File: src/rtl/daten_bus_verteiler.sv
// Data bus splitter: routes CPU data accesses to the data RAM or to a small IO block (LEDs, buttons, cycle counter, status).
// Optional RAM wait timeout with sticky bus error is enabled by defining DATEN_BUS_TIMEOUT_EN.
module daten_bus_verteiler #(
   parameter int unsigned DATENBREITE      = 32,
   parameter int unsigned RAM_ADRESSBREITE = 8,
   parameter int unsigned LED_BREITE       = 8,
   parameter int unsigned TASTER_BREITE    = 4,
   parameter int unsigned TIMEOUT_ZYKLEN   = 16
) (
   input  logic                        Clock,
   input  logic                        Reset,
   input  logic [31:0]                 DatenAdresse,
   input  logic [DATENBREITE-1:0]      DatenVonCPU,
   input  logic                        LeseDaten,
   input  logic                        SchreibeDaten,
   output logic [DATENBREITE-1:0]      DatenZuCPU,
   output logic                        DatenGeladen,
   output logic                        DatenGespeichert,
   output logic [RAM_ADRESSBREITE-1:0] RAMAdresse,
   output logic [DATENBREITE-1:0]      RAMDatenRein,
   output logic                        RAMLesenAn,
   output logic                        RAMSchreibenAn,
   input  logic [DATENBREITE-1:0]      RAMDatenRaus,
   input  logic                        RAMDatenBereit,
   input  logic                        RAMDatenGeschrieben,
   input  logic [TASTER_BREITE-1:0]    Taster,
   output logic [LED_BREITE-1:0]       Led,
   output logic                        BusFehler
);

   typedef enum logic [1:0] {LEERLAUF, RAM_WARTEN, QUITTUNG} zustand_t;

   zustand_t                 zustand;
   logic                     istSchreiben;
   logic [DATENBREITE-1:0]   zyklusZaehler;
   logic [TASTER_BREITE-1:0] tasterSync1;
   logic [TASTER_BREITE-1:0] tasterSync2;
   logic [DATENBREITE-1:0]   ioLeseWert;
   logic                     ramFertig;
   logic                     unusedBits;

`ifdef DATEN_BUS_TIMEOUT_EN
   localparam int unsigned WARTE_BREITE = $clog2(TIMEOUT_ZYKLEN + 1);
   localparam logic [31:0] FEHLER_WERT  = 32'hDEADBEEF;
   logic [WARTE_BREITE-1:0] warteZaehler;
   logic                    busFehlerReg;
   assign BusFehler  = busFehlerReg;
   assign unusedBits = ^{DatenAdresse[30:4]};
`else
   assign BusFehler  = 1'b0;
   assign unusedBits = ^{DatenAdresse[30:4], 32'(TIMEOUT_ZYKLEN)};
`endif

   // IO read mux, selected by the live address while the request is accepted
   always_comb begin
      ioLeseWert = '0;
      case (DatenAdresse[3:2])
         2'd0:    ioLeseWert = DATENBREITE'(Led);
         2'd1:    ioLeseWert = DATENBREITE'(tasterSync2);
         2'd2:    ioLeseWert = zyklusZaehler;
         default: ioLeseWert = DATENBREITE'(BusFehler);
      endcase
   end

   assign ramFertig = istSchreiben ? RAMDatenGeschrieben : RAMDatenBereit;

   always_ff @(posedge Clock) begin
      if (!Reset) begin
         zustand          <= LEERLAUF;
         istSchreiben     <= 1'b0;
         zyklusZaehler    <= '0;
         tasterSync1      <= '0;
         tasterSync2      <= '0;
         DatenZuCPU       <= '0;
         DatenGeladen     <= 1'b0;
         DatenGespeichert <= 1'b0;
         RAMAdresse       <= '0;
         RAMDatenRein     <= '0;
         RAMLesenAn       <= 1'b0;
         RAMSchreibenAn   <= 1'b0;
         Led              <= '0;
`ifdef DATEN_BUS_TIMEOUT_EN
         warteZaehler     <= '0;
         busFehlerReg     <= 1'b0;
`endif
      end else begin
         zyklusZaehler    <= zyklusZaehler + DATENBREITE'(1);
         tasterSync1      <= Taster;
         tasterSync2      <= tasterSync1;
         DatenGeladen     <= 1'b0;
         DatenGespeichert <= 1'b0;
         case (zustand)
            LEERLAUF: begin
               // write wins when both requests are raised together
               if (SchreibeDaten || LeseDaten) begin
                  istSchreiben <= SchreibeDaten;
                  RAMAdresse   <= DatenAdresse[RAM_ADRESSBREITE-1:0];
                  RAMDatenRein <= DatenVonCPU;
                  if (DatenAdresse[31]) begin
                     zustand <= QUITTUNG;
                     if (SchreibeDaten) begin
                        DatenGespeichert <= 1'b1;
                        if (DatenAdresse[3:2] == 2'd0)
                           Led <= DatenVonCPU[LED_BREITE-1:0];
`ifdef DATEN_BUS_TIMEOUT_EN
                        if (DatenAdresse[3:2] == 2'd3 && DatenVonCPU[0])
                           busFehlerReg <= 1'b0;
`endif
                     end else begin
                        DatenGeladen <= 1'b1;
                        DatenZuCPU   <= ioLeseWert;
                     end
                  end else begin
                     zustand        <= RAM_WARTEN;
                     RAMSchreibenAn <= SchreibeDaten;
                     RAMLesenAn     <= !SchreibeDaten;
`ifdef DATEN_BUS_TIMEOUT_EN
                     warteZaehler   <= '0;
`endif
                  end
               end
            end
            RAM_WARTEN: begin
               if (ramFertig) begin
                  zustand        <= QUITTUNG;
                  RAMLesenAn     <= 1'b0;
                  RAMSchreibenAn <= 1'b0;
                  if (istSchreiben) begin
                     DatenGespeichert <= 1'b1;
                  end else begin
                     DatenGeladen <= 1'b1;
                     DatenZuCPU   <= RAMDatenRaus;
                  end
               end
`ifdef DATEN_BUS_TIMEOUT_EN
               // RAM silent too long: abort with error value and a normal acknowledge
               else if (warteZaehler == WARTE_BREITE'(TIMEOUT_ZYKLEN - 1)) begin
                  zustand        <= QUITTUNG;
                  RAMLesenAn     <= 1'b0;
                  RAMSchreibenAn <= 1'b0;
                  busFehlerReg   <= 1'b1;
                  if (istSchreiben) begin
                     DatenGespeichert <= 1'b1;
                  end else begin
                     DatenGeladen <= 1'b1;
                     DatenZuCPU   <= DATENBREITE'(FEHLER_WERT);
                  end
               end else begin
                  warteZaehler <= warteZaehler + WARTE_BREITE'(1);
               end
`endif
            end
            QUITTUNG: zustand <= LEERLAUF;
            default:  zustand <= LEERLAUF;
         endcase
      end
   end

endmodule

File: config.mk
export PLATFORM = asap7
export DESIGN_NAME = daten_bus_verteiler
export DESIGN_NICKNAME = d
export VERILOG_FILES = /design/src/rtl/daten_bus_verteiler.sv
export SDC_FILE = /design/constraint.sdc
export NUM_CORES = 1
export LEC_CHECK = 0
export ABC_AREA = 1
export BUFFER_PORTS_ARGS = -buffer_cell BUFx2_ASAP7_75t_R
export CAP_MARGIN = 10
export CORE_MARGIN = 0.5
export CORE_UTILIZATION = 35
export CORNER = TC
export CTS_CLUSTER_DIAMETER = 8
export DETAILED_ROUTE_END_ITERATION = 10
export PLACE_DENSITY = 0.6
export SLEW_MARGIN = 25
export SYNTH_ARGS = -nofsm -noshare
export SYNTH_HDL_FRONTEND = slang
export SYNTH_SLANG_ARGS = --single-unit
File: constraint.sdc
# times in ps, capacitances in fF
create_clock -name Clock -period 340 [get_ports Clock]
set_input_delay 34 -clock Clock [delete_from_list [all_inputs] [get_ports Clock]]
set_output_delay 34 -clock Clock [all_outputs]
set_load 2 [all_outputs]
==> key figures, run 1 <==
Critical path
  – Crit path largest cell delay: 83 ps
  – Crit path cell chain: AND2x4 -> INVx1 -> NOR2x1 -> INVx1 -> BUFx3 -> OR3x1 -> BUFx2 -> AOI21x1 -> BUFx2
  – Slowest CP cell: DFFHQNx1
  – CP arrival: 378 ps
  – CP endpoint kind: flop
  – Crit Path Category: reg2reg
  – CP Data Required Time: 410 ps
  – CP max FO: 23
  – Worst setup SP type: flop

Synth
  – Net Count, Synth: 869
  – Synthesized instance count: 763
  – Leading area contributor after synthesis: DFFHQNx1
  – Post-synthesis register bit count: 127
  – Synth cell types: 29
  – Proportion of netlist area held by the largest area contributor: 40.1%
  – Synth cell count leaders: 131 x OA21x2, 130 x INVx1, 127 x DFFHQNx1, 113 x NOR2x1, 54 x NAND2x1
  – Ys flop type: DFFHQNx1
  – Seq/Total Area, Yosys: 40.1%
  – Syn_area_per_cell: 0.121 sq um
  – YS warnings: 1
  – Share of flip-flops with an asynchronous set or reset: 0%
  – Largest cells by area after synthesis: DFFHQNx1 40%, OA21x2 14%, NOR2x1 11%, INVx1 6.2%, NAND2x1 5.1%
  – Mapped cell area: 92.4 sq um
  – Count leader, synth: OA21x2

Global route
  – All-layer global routing usage: 8.24%
  – Global-route wire length before repair: 3200 microns
  – Vias in the first global route: 6828
  – GR M4 Demand/Resource: 2.84%
  – Largest net degree at the start of global routing: 77
  – Most Crowded Layer GR: M2
  – Global route total overflow: 0
  – Grt M2 use: 19.7%
  – GRT M3 Usage: 15.4%

Pwr
  – Switching power: 0.364 mW
  – Leak pwr: 109 nW
  – Peak VDD IR: 4.60 mV
  – Clock share of power: 42.5%
  – Internal power: 1.02 mW
  – Pwr dens: 11200 nW/um^2
  – Sequential share of power: 37.2%
  – Switching Share: 26.3%
  – Total power: 1.38 mW
  – Logic pwr share: 20.4%

Detailed routing
  – Drt wl/cell: 1.69 microns
  – Routed Antenna Nets: 0
  – Via Count: 7132
  – Routed vias/inst: 5.97
  – DRT iter0 DRCs: 131
  – Total routed wirelength: 2010 microns
  – DRC viols: 0
  – Detailed Routing Iterations Pass 1: 3

Floorplanning
  – # rows: 60
  – Io pins: 191
  – DIE WIDTH: 17.2 microns
  – Core ar.: 262 sq um
  – Die Span Y: 17.2 microns
  – Initial core utilization: 35.2%
  – DIE AREA: 297 sq um

Run status
  – Status: completed

STA
  – Final slew viol count: 0
  – Max transition margin: 55.2%
  – Setup_tns: 0 ps
  – Peak Freq: 3250 MHz
  – Final Setup Violations: 0
  – Least-Margin Pin Slew: 143 ps
  – Final min period: 308 ps
  – Final Skew: 6.53 ps
  – Final number of hold-violating endpoints: 0
  – RSZ-0062 raised after global routing: false
  – Worst Slack Setup Final: 32.0 ps
  – Tcrit/Tclk final: 90.6%

Clock network
  – Hold buffers post-CTS: 133
  – Clock-pin transition on the worst setup and hold timing paths: 15 ps
  – CTS root buf: BUFx4
  – CTS sink count: 127
  – Worst skew pair latency: 85 ps
  – CTS tree: built
  – Post-CTS Setup Repair Bufs: 0
  – Post-cts sizing count: 0
  – Clk buf depth: 2
  – H-Tree Depth: 4
  – CTS Buf Count: 17

Placed design
  – Dpl ws: 56.1 ps
  – Routability cong.: 0.572
  – Detailed Place HPWL: 1420 microns
  – Port Buffer Count: 166

Finish
  – Area grow syn2layout: 33.6%
  – Number of diodes: 0
  – Nets@finish: 1167
  – Share of cells above drive strength 1: 47.8%

Min path
  – Worst Hold Class: in2reg

Job
  – Max Cap Violations: 0
## final cells by class
type / instances / area [sq um]
tie: 1 / 0.0437
clock inverter: 7 / 1.41
multi-input combinational: 464 / 46.2
timing repair buffer: 317 / 23.4
fill: 1340 / 139
clock buffer: 25 / 5.85
sequential: 127 / 37.0
tap: 120 / 3.50
inverter: 133 / 5.92
## path summary, 6_finish.rpt
check / slack [ps] / to / cells after the start / start
setup / recovery: 32 / RAMLesenAn / 9 / zustand[0]
setup reg to reg: 32 / RAMLesenAn / 9 / zustand[0]
hold / removal: 5 / Led[1] / 5 / DatenVonCPU[1]
hold reg to reg: 45 / tasterSync2[0] / 1 / tasterSync1[0]
## state kept, by name (all words and copies together) (netlist names)
signal            count
RAMSchreibenAn        1
Led                   8
RAMLesenAn            1
DatenGeladen          1
istSchreiben          1
zustand               2
tasterSync1           4
RAMAdresse            8
DatenZuCPU           32
RAMDatenRein         32
zyklusZaehler        32
tasterSync2           4
DatenGespeichert      1
## through the flow
step,utilization (%),cells,cell area [sq um],hold slack [ps]
2_1_floorplan,-,763,92.4,40.0
3_3_place_gp,40.4,1021,106,48.8
3_5_place_dp,40.4,1021,106,49.2
4_1_cts,46.8,1186,123,0.986
5_1_grt,47.0,1194,123,0.0794
6_report,47.0,1194,123,4.56
## layout by cell type, fill, tap and decap left out, types with 7 or more instances in the layout
master / Yosys / final
OR3x1: 12 / 12
NOR2x1: 113 / 113
DFFHQNx1: 127 / 127
AOI211x1: 13 / 13
INVx1: 130 / 129
OA21x2: 131 / 131
OAI21x1: 20 / 20
NAND2x1: 54 / 54
BUFx3: 2 / 7
AND3x1: 24 / 24
AOI21x1: 22 / 22
BUFx10: 0 / 19
AO21x1: 37 / 37
BUFx2: 32 / 307
AND2x2: 14 / 14
## critical path, delay by kind of cell (launching register included)
family / cells / cell delay (ps)
buffers and inverters: 5 / 110
and+or+nand+nor: 3 / 88
DFF: 1 / 83
AOI/OAI and AO/OA: 1 / 10
## kinds of logic (layout without fill, tap and decap cells)
kind of cell / count (synthesis) / count (layout) / synth area share, %
and+or+nand+nor: 236 / 236 / 23.6
other: 1 / 1 / 0.0473
AOI/OAI and AO/OA: 228 / 228 / 26.5
buffers and inverters: 171 / 482 / 9.83
DFF: 127 / 127 / 40.1
## power by group through the flow
stage	clock network (mW)	logic, mW	registers (mW)
final	0.587	0.282	0.514
after global routing	0.609	0.295	0.515
after CTS	0.594	0.281	0.514
after detailed placement	0	0.254	0.528
after global placement	0	0.254	0.528
after floorplan	0	0.191	0.526
## metal layers
layer  wire length (microns)  share of wire [%]
M4                       132                6.6
M6                         0                  0
M5                        72                3.6
M7                         0                  0
M3                       930                 46
M2                       877                 44
Power figures use the tool's default switching activity.
==> inputs of run 2 (changes only) <==
--- a/config.mk
+++ b/config.mk
@@ -11,3 +11,3 @@
 export CORE_MARGIN = 0.5
-export CORE_UTILIZATION = 35
+export CORE_UTILIZATION = 50
 export CORNER = TC
@@ -15,3 +15,3 @@
 export DETAILED_ROUTE_END_ITERATION = 10
-export PLACE_DENSITY = 0.6
+export PLACE_DENSITY = 0.79
 export SLEW_MARGIN = 25
==> constraint.sdc (replaced) <==
# times in ps, capacitances in fF
create_clock -name Clock -period 340 [get_ports Clock]
set_input_delay 51 -clock Clock [delete_from_list [all_inputs] [get_ports Clock]]
set_output_delay 51 -clock Clock [all_outputs]
set_load 2 [all_outputs]
==> run 2 against run 1 <==
- total power fell by 9.8%
- fmax increased by 11%
- count of clock-buffer cells in the layout down 3
- combinational power is 6% lower
- critical path depth fell by 3
- clock skew down 1.1 ps
- sequential power about the same
- setup slack better by 30 ps
- worst hold slack got worse by 1.4 ps
- flip-flop and latch count unchanged
- critical path type unchanged
- highest routed layer unchanged
==> key figures, run 2 (synthesis results as in run 1) <==
Clock network
  – Clock-pin transition on the worst setup and hold timing paths: 15 ps
  – H-Tree Depth: 4
  – Worst skew pair latency: 82 ps
  – Clk buf depth: 2
  – CTS sink count: 127
  – CTS root buf: BUFx4
  – CTS Buf Count: 17
  – CTS tree: built
  – Post-CTS Setup Repair Bufs: 0

Floorplanning
  – Die Span Y: 14.6 microns
  – Core ar.: 183 sq um
  – Initial core utilization: 50.5%
  – Io pins: 191
  – # rows: 50
  – DIE AREA: 213 sq um
  – DIE WIDTH: 14.6 microns

Pwr
  – Switching power: 0.344 mW
  – Internal power: 0.902 mW
  – Switching Share: 27.6%
  – Sequential share of power: 41.2%
  – Peak VDD IR: 5.23 mV
  – Pwr dens: 10900 nW/um^2
  – Logic pwr share: 21.4%
  – Leak pwr: 101 nW
  – Clock share of power: 37.5%

Critical path
  – CP max FO: 40
  – CP arrival: 346 ps
  – Crit Path Category: reg2reg
  – CP Data Required Time: 408 ps
  – Worst setup SP type: flop
  – R2R Path Start: zustand[1]
  – Worst Setup SP: zustand[1]
  – CP endpoint kind: flop

Min path
  – Worst Hold Class: in2reg
  – Hold Crit Start: SchreibeDaten

Detailed routing
  – DRT iter0 DRCs: 125
  – Routed vias/inst: 6.42
  – Detailed Routing Iterations Pass 1: 4
  – Via Count: 6980
  – M3 WL: 866 microns
  – Total routed wirelength: 1830 microns
  – WL M2: 722 microns
  – M4 routed WL: 150 microns
  – Routed Antenna Nets: 0
  – Drt wl/cell: 1.68 microns
  – DRC viols: 0

STA
  – Setup_tns: 0 ps
  – Final min period: 278 ps
  – Tcrit/Tclk final: 81.7%
  – Least-Margin Pin Slew: 226 ps
  – Final Setup Violations: 0
  – Worst Slack Setup Final: 62.3 ps
  – Final number of hold-violating endpoints: 0
  – Final slew viol count: 0
  – RSZ-0062 raised after global routing: false
  – Final Skew: 5.44 ps
  – Peak Freq: 3600 MHz
  – Max transition margin: 29.3%

Finish
  – Regs by FF count: DatenZuCPU (32), RAMDatenRein (32), zyklusZaehler (32)
  – Area grow syn2layout: 24.0%
  – Share of cells above drive strength 1: 43.2%
  – Nets@finish: 1081
  – Most frequent cells in the layout: 221 x BUFx2, 131 x OA21x2, 129 x INVx1, 127 x DFFHQNx1, 113 x NOR2x1
  – Most common cell after layout, fill and taps aside: BUFx2
  – Number of diodes: 0

Job
  – Max Cap Violations: 0

Run status
  – Status: completed

Placed design
  – Port Buffer Count: 166
  – Dpl ws: 66.1 ps
  – Routability cong.: 0.546
  – Detailed Place HPWL: 1350 microns

Global route
  – Global route total overflow: 0
  – All-layer global routing usage: 10.8%
  – Largest net degree at the start of global routing: 77
  – Global-route wire length before repair: 2950 microns
  – Vias in the first global route: 6560
run 2: cell types whose count changed in the layout (fill, tap and decap cells not counted), sizes merged:
cell,delta
BUF,-89
CKINVDC,-3
INV,+6
run 2: final cells by class:
type	instances	area [sq um]
tap	100	2.92
sequential	127	37.0
clock buffer	22	4.27
tie	1	0.0437
timing repair buffer	231	17.2
multi-input combinational	464	46.2
fill	965	68.4
clock inverter	10	0.919
inverter	133	5.92
run 2: critical path: stages, from the launching register on:
cell and delay (ps):
DFFHQNx1 76, AND2x4 32, INVx1 14, NOR2x1 15, BUFx3 52, OA21x2 40, OA21x2 22
run 2: per-layer routing:
layer / share of wire [%] / GRT usage (%) / vias to the layer above
M3: 47 / 20.4 / 369
M2: 39 / 25.5 / 3643
M4: 8.2 / 3.15 / 124
M7: 0 / 0 / -
M1: - / - / 2844
M6: 0 / 0 / 0
M5: 5.0 / 4.18 / 0
run 2: what timing repair did:
item / CTS / global route
hold endpoints to repair: 52 / 1
hold buffers: 52 / 1
gates resized for setup: 0 / 0
run 2: power groups by stage:
stage	Combinational, mW	Sequential, mW	Clock [mW]
CTS	0.266	0.514	0.470
detailed placement	0.255	0.527	0
global route	0.278	0.515	0.484
floorplan	0.191	0.526	0
finish	0.266	0.513	0.467
global placement	0.253	0.527	0
run 2: worst paths after layout:
path	slack [ps]	end	cells past startpoint
max reg2reg	62	RAMDatenRein[10]	6
max	62	RAMDatenRein[10]	6
min	3	RAMLesenAn	3
min reg2reg	45	tasterSync2[1]	1
run 2: per-stage QoR:
stage / instances / total power [mW] / hold slack, ps / util [%] / cell area [sq um]
after floorplan: 763 / 0.717 / 48.9 / - / 92.4
after global placement: 1003 / 0.780 / 49.1 / 57.6 / 105
after detailed placement: 1003 / 0.782 / 49.2 / 57.6 / 105
after CTS: 1087 / 1.25 / 0.914 / 62.6 / 114
after global routing: 1088 / 1.28 / 0.0126 / 62.6 / 115
final: 1088 / 1.25 / 3.18 / 62.6 / 115
